==> config.mk <==
export PLATFORM = asap7
export DESIGN_NAME = fir_coef_bank_ctrl_flat
export DESIGN_NICKNAME = d
export VERILOG_FILES = /design/src/rtl/fir_coef_bank_ctrl_if.sv /design/src/rtl/fir_coef_bank_ctrl.sv /design/src/flat_wrapper.sv
export SDC_FILE = /design/constraint.sdc
export NUM_CORES = 2
export LEC_CHECK = 0
export BUFFER_PORTS_ARGS = -buffer_cell BUFx2_ASAP7_75t_R
export CAP_MARGIN = 25
export CORE_AREA = 1.5 1.5 66.2 66.4
export CORNER = BC
export DETAILED_ROUTE_END_ITERATION = 10
export DIE_AREA = 0 0 67.7 67.9
export PLACE_DENSITY_LB_ADDON = 0.12
export SLEW_MARGIN = 20
export SYNTH_ARGS = -nofsm -noshare
export SYNTH_HDL_FRONTEND = slang
export SYNTH_SLANG_ARGS = --single-unit
==> constraint.sdc <==
# times in ps, capacitances in fF
create_clock -name clk_slow -period 12320 [get_ports clk_slow]
set_clock_uncertainty 20 [all_clocks]
set_input_delay 0 -clock clk_slow [delete_from_list [all_inputs] [get_ports clk_slow]]
set_output_delay 0 -clock clk_slow [all_outputs]
set_load 2 [all_outputs]
==> src/rtl/fir_coef_bank_ctrl_if.sv <==
// Host-side configuration bus for the FIR coefficient bank controller.
// Carries the tap-write valid/ready handshake and the commit request/status.
interface fir_coef_bank_ctrl_if;
    logic        wr_valid;
    logic        wr_ready;
    logic [4:0]  wr_tap;
    logic [15:0] wr_data;
    logic        commit;
    logic [1:0]  commit_band;
    logic        pending;

    modport master (
        output wr_valid,
        output wr_tap,
        output wr_data,
        output commit,
        output commit_band,
        input  wr_ready,
        input  pending
    );

    modport slave (
        input  wr_valid,
        input  wr_tap,
        input  wr_data,
        input  commit,
        input  commit_band,
        output wr_ready,
        output pending
    );
endinterface

==> src/rtl/fir_coef_bank_ctrl.sv <==
// Coefficient configuration controller for the 4-band FIR array.
// A host fills a single shadow coefficient set tap by tap; a commit then
// publishes the whole shadow set into one band's active set on a single
// sample-boundary edge, so no filter ever sees a half-updated set.
module fir_coef_bank_ctrl #(
    parameter int ORDER = 30
) (
    input  logic                  clk_slow,
    input  logic                  rst,
    input  logic                  sample_tick,
    fir_coef_bank_ctrl_if.slave   bus,
    input  logic                  err_clr,
    output logic                  update_done,
    output logic [1:0]            update_band,
    output logic                  err_tap,
    output logic                  err_commit,
    output logic [ORDER*16-1:0]   coef_b0,
    output logic [ORDER*16-1:0]   coef_b1,
    output logic [ORDER*16-1:0]   coef_b2,
    output logic [ORDER*16-1:0]   coef_b3
);

    localparam int NBANDS = 4;
    localparam logic [5:0] ORDER_W = 6'(ORDER);

    typedef enum logic {
        IDLE  = 1'b0,
        ARMED = 1'b1
    } state_t;

    state_t state;
    state_t state_next;

    logic                pending_int;
    logic                wr_fire;
    logic                tap_ok;
    logic                apply;
    logic                commit_ok;
    logic                commit_err;
    logic [15:0]         wr_value;
    logic [1:0]          target_band;
    logic [ORDER*16-1:0] shadow;
    logic [ORDER*16-1:0] active [NBANDS];

    // Handshake and event decode shared by the datapath and error flags
    always_comb begin
        wr_fire    = bus.wr_valid && !pending_int;
        tap_ok     = {1'b0, bus.wr_tap} < ORDER_W;
        apply      = pending_int && sample_tick;
        commit_ok  = bus.commit && !pending_int;
        commit_err = bus.commit && pending_int;
        wr_value   = (bus.wr_data == 16'h8000) ? 16'h0000 : bus.wr_data;
    end

    // State register: IDLE means no commit outstanding, ARMED means waiting for a tick
    always_ff @(posedge clk_slow or posedge rst) begin
        if (rst) begin
            state <= IDLE;
        end else begin
            state <= state_next;
        end
    end

    // Next state: arm on an accepted commit, disarm on the sample tick that applies it
    always_comb begin
        state_next = state;
        case (state)
            IDLE:    if (bus.commit) state_next = ARMED;
            ARMED:   if (sample_tick) state_next = IDLE;
            default: state_next = IDLE;
        endcase
    end

    // Outputs of the FSM: writes stall while a commit is outstanding
    always_comb begin
        pending_int  = (state == ARMED);
        bus.pending  = pending_int;
        bus.wr_ready = !pending_int;
    end

    // Shadow set: one tap per accepted in-range write, negative zero folded to zero
    always_ff @(posedge clk_slow or posedge rst) begin
        if (rst) begin
            shadow <= '0;
        end else if (wr_fire && tap_ok) begin
            for (int i = 0; i < ORDER; i++) begin
                if (bus.wr_tap == 5'(i)) shadow[16*i +: 16] <= wr_value;
            end
        end
    end

    // Target band is captured only by a commit that actually arms the controller
    always_ff @(posedge clk_slow or posedge rst) begin
        if (rst) begin
            target_band <= 2'd0;
        end else if (commit_ok) begin
            target_band <= bus.commit_band;
        end
    end

    // Active sets: the whole shadow lands in the target band on one edge
    always_ff @(posedge clk_slow or posedge rst) begin
        if (rst) begin
            for (int b = 0; b < NBANDS; b++) active[b] <= '0;
        end else if (apply) begin
            active[target_band] <= shadow;
        end
    end

    // Update notification: one-cycle pulse, band index held between applies
    always_ff @(posedge clk_slow or posedge rst) begin
        if (rst) begin
            update_done <= 1'b0;
            update_band <= 2'd0;
        end else begin
            update_done <= apply;
            if (apply) update_band <= target_band;
        end
    end

    // Sticky error flags: a new error event takes priority over a clear
    always_ff @(posedge clk_slow or posedge rst) begin
        if (rst) begin
            err_tap    <= 1'b0;
            err_commit <= 1'b0;
        end else begin
            if (wr_fire && !tap_ok) err_tap <= 1'b1;
            else if (err_clr)       err_tap <= 1'b0;
            if (commit_err)         err_commit <= 1'b1;
            else if (err_clr)       err_commit <= 1'b0;
        end
    end

    assign coef_b0 = active[0];
    assign coef_b1 = active[1];
    assign coef_b2 = active[2];
    assign coef_b3 = active[3];

endmodule
==> src/flat_wrapper.sv <==
// flat-port wrapper written by rule: the top's interface ports become plain ports
module fir_coef_bank_ctrl_flat 
#(
    parameter int ORDER = 30
)
  (clk_slow, rst, sample_tick, err_clr, update_done, update_band, err_tap, err_commit, coef_b0, coef_b1, coef_b2, coef_b3, bus_wr_valid, bus_wr_tap, bus_wr_data, bus_commit, bus_commit_band, bus_wr_ready, bus_pending);
  fir_coef_bank_ctrl_if bus_i ();
  input  logic clk_slow;
  input  logic rst;
  input  logic sample_tick;
  input  logic err_clr;
  output logic update_done;
  output logic [1:0] update_band;
  output logic err_tap;
  output logic err_commit;
  output logic [ORDER*16-1:0] coef_b0;
  output logic [ORDER*16-1:0] coef_b1;
  output logic [ORDER*16-1:0] coef_b2;
  output logic [ORDER*16-1:0] coef_b3;
  input wire logic [$bits(bus_i.wr_valid)-1:0] bus_wr_valid;
  input wire logic [$bits(bus_i.wr_tap)-1:0] bus_wr_tap;
  input wire logic [$bits(bus_i.wr_data)-1:0] bus_wr_data;
  input wire logic [$bits(bus_i.commit)-1:0] bus_commit;
  input wire logic [$bits(bus_i.commit_band)-1:0] bus_commit_band;
  output wire logic [$bits(bus_i.wr_ready)-1:0] bus_wr_ready;
  output wire logic [$bits(bus_i.pending)-1:0] bus_pending;
  assign bus_i.wr_valid = bus_wr_valid;
  assign bus_i.wr_tap = bus_wr_tap;
  assign bus_i.wr_data = bus_wr_data;
  assign bus_i.commit = bus_commit;
  assign bus_i.commit_band = bus_commit_band;
  assign bus_wr_ready = bus_i.wr_ready;
  assign bus_pending = bus_i.pending;
  fir_coef_bank_ctrl #(.ORDER(ORDER)) u_core (.clk_slow(clk_slow), .rst(rst), .sample_tick(sample_tick), .bus(bus_i), .err_clr(err_clr), .update_done(update_done), .update_band(update_band), .err_tap(err_tap), .err_commit(err_commit), .coef_b0(coef_b0), .coef_b1(coef_b1), .coef_b2(coef_b2), .coef_b3(coef_b3));
endmodule
==> qor.csv <==
metric,value,unit
leakagePower,975,nW
clock.fmax,1400,MHz
worstHoldPathCells,10,
synth_top_area_share,58.7,%
cp.required,12382,ps
holdPathEnd,u_core.shadow[329],
antenna_cells,0,
combPwrFrac,38.2,%
hold_class,input port to register,
r2r_start,u_core.bus.pending,
clkLatencyLatePin,105,ps
setup_ws,11604,ps
mostFrequentLayoutCells,"DFFASRHQNx1, TIEHIx1, OA21x2, NAND2x1, BUFx2",
power_density,719,nW/um^2
drive_above_1_share,35.1,%
end_kind,register,
cp.arrival,779,ps
num-nets-final,14300,
finalSetupTns,0,ps
report.final.hold_viol_count,0,
cts_buffer_depth,4,
syn_area_per_cell,0.151,um^2
drt_wl_total,53800,um
rsz0062_at_grt,no,
synth_area,1560,um^2
power_frac_seq,40.7,%
dr_total_vias,109000,
utilization,44.4,%
place.gp.congestion,0.597,
yosysSeqAreaShare,58.7,%
async_reset_ff_share,100,%
stdcell_count,15100,
synth_ff_type,DFFASRHQNx1,
outcome,finished clean,
drc,0,
clk_pin_slew,14,ps
critPathMaxFanout,85,
cts_made_buffers,137,
m2_length,18300,um
wl_per_cell,3.56,um
cts_tree,built,
grt_pass1_wl,71700,um
power,1.33,mW
synth.area.top_cells,"DFFASRHQNx1, OA21x2, NAND2x1",
cts_htree_levels,4,
cts_root_buf,BUFx16f,
netlist_instances,10300,
drt_iter0_markers,2588,
rows,239,
dpl.cell_count,14500,
cp-start-kind,register,
wl_m3,25300,um
grt-ovfl-total,0,
synth_area_leader_cell,DFFASRHQNx1,
placed_area,1750,um^2
place_ws,11681,ps
slew-limit-headroom,10.5,%
netSwitchingPower,0.450,mW
dp_hpwl,38900,um
ys_types,26,
slew_viol_final,0,
hp-start,bus_wr_data[9],
setup_viol,0,
fin_crit,716,ps
die_x,67.7,um
ff2ff_setup_slack,11604,ps
path_class,register to register,
cts_setup_buffers,0,
routed_via_density,7.21,
grt_util_all_layers,13.4,%
coreArea,4170,um^2
yosys_warnings,1,
start_util,37.3,%
ys_ff_latch,2408,
timing.final.crit_share,5.81,%
grt_pass1_vias,91300,
cap_violations,0,
final_cell_area,1850,um^2
r2r_end,u_core.coef_b2[51],
antenna_left,0,
die_h,67.9,um
p_clk_share,21.1,%
io_pins,1956,
area_growth,19.1,%
grt_max_degree,133,
dr.pass1.iters,5,
io_buffers,1955,
p_sw_share,33.8,%
wl_m4,7820,um
die-area,4600,um^2
reg2reg_depth,8,
whs,14.9,ps
internal_power,0.881,mW
tightest_slew,286,ps
ir_drop,0.000417,V
cts.sinks,2408,
[power by group through the flow]
stage | clock network [mW] | logic (mW) | registers, mW
global route | 0.290 | 0.533 | 0.547
global placement | 0 | 0.506 | 0.550
floorplan | 0 | 0.332 | 0.621
CTS | 0.282 | 0.513 | 0.543
finish | 0.281 | 0.509 | 0.542
detailed placement | 0 | 0.507 | 0.550
[layer usage]
layer	vias up	GRT usage [%]	part of all wire, %
M7	-	0	0
M6	4	0.0160	0.033
M5	24	3.26	4.3
M4	1394	7.72	15
M3	7558	26.6	47
M2	63600	28.7	34
M1	36100	-	-
[critical path, stage by stage, from the launching register on]
cell and delay (ps):
DFFASRHQNx1 74, INVx3 20, AND4x2 81, BUFx6f 41
BUFx3 66, BUFx6f 48, BUFx6f 38, BUFx3 71
OA21x2 33
[flip-flops by register name, summed over array words and instances (netlist names)]
signal,cells
u_core.bus.pending,1
u_core.coef_b0,480
u_core.coef_b1,480
u_core.coef_b2,480
u_core.coef_b3,480
u_core.err_commit,1
u_core.err_tap,1
u_core.shadow,480
u_core.target_band,2
u_core.update_band,2
u_core.update_done,1
[Yosys cell counts, types with 4 or more instances]
| cell type | instances |
|---|---|
| AND4x1 | 9 |
| NAND2x1 | 2317 |
| INVx1 | 2037 |
| OR4x1 | 16 |
| AND2x2 | 24 |
| BUFx2 | 527 |
| BUFx3 | 251 |
| OA21x2 | 2379 |
| BUFx12f | 20 |
| OR5x1 | 13 |
| DFFASRHQNx1 | 2408 |
| AND3x1 | 4 |
| BUFx6f | 177 |
| AO21x1 | 30 |
| NOR2x1 | 11 |
| OR3x1 | 65 |
[cell families after synthesis]
family | share of synthesized area [%]
other | 0.00281
DFF | 58.7
and+or+nand+nor | 13.9
AOI/OAI and AO/OA | 15.8
buffers and inverters | 11.6
[layout make-up]
type	instances	area [um^2]
sequential	2408	913
timing repair buffer	2397	189
clock inverter	42	4.49
tap	719	21.0
inverter	2038	89.2
tie	2408	105
clock buffer	197	69.1
multi-input combinational	4876	462
fill	21600	2320
[timing repair]
item	4_1_cts	5_1_grt
hold buffers	259	11
endpoints found under the hold margin	1123	18
endpoints found under the setup margin	0	0
[worst max-delay path by stage]
stage	start	to	cells after the start
3_5_place_dp	u_core.bus.pending	u_core.coef_b2[51]	8
5_1_grt	u_core.bus.pending	u_core.coef_b2[51]	8
3_3_place_gp	u_core.bus.pending	u_core.coef_b2[49]	8
2_1_floorplan	rst	u_core.bus.pending	1
6_report	u_core.bus.pending	u_core.coef_b2[51]	8
4_1_cts	u_core.bus.pending	u_core.coef_b2[51]	8
(Power assumes the default switching activity.)
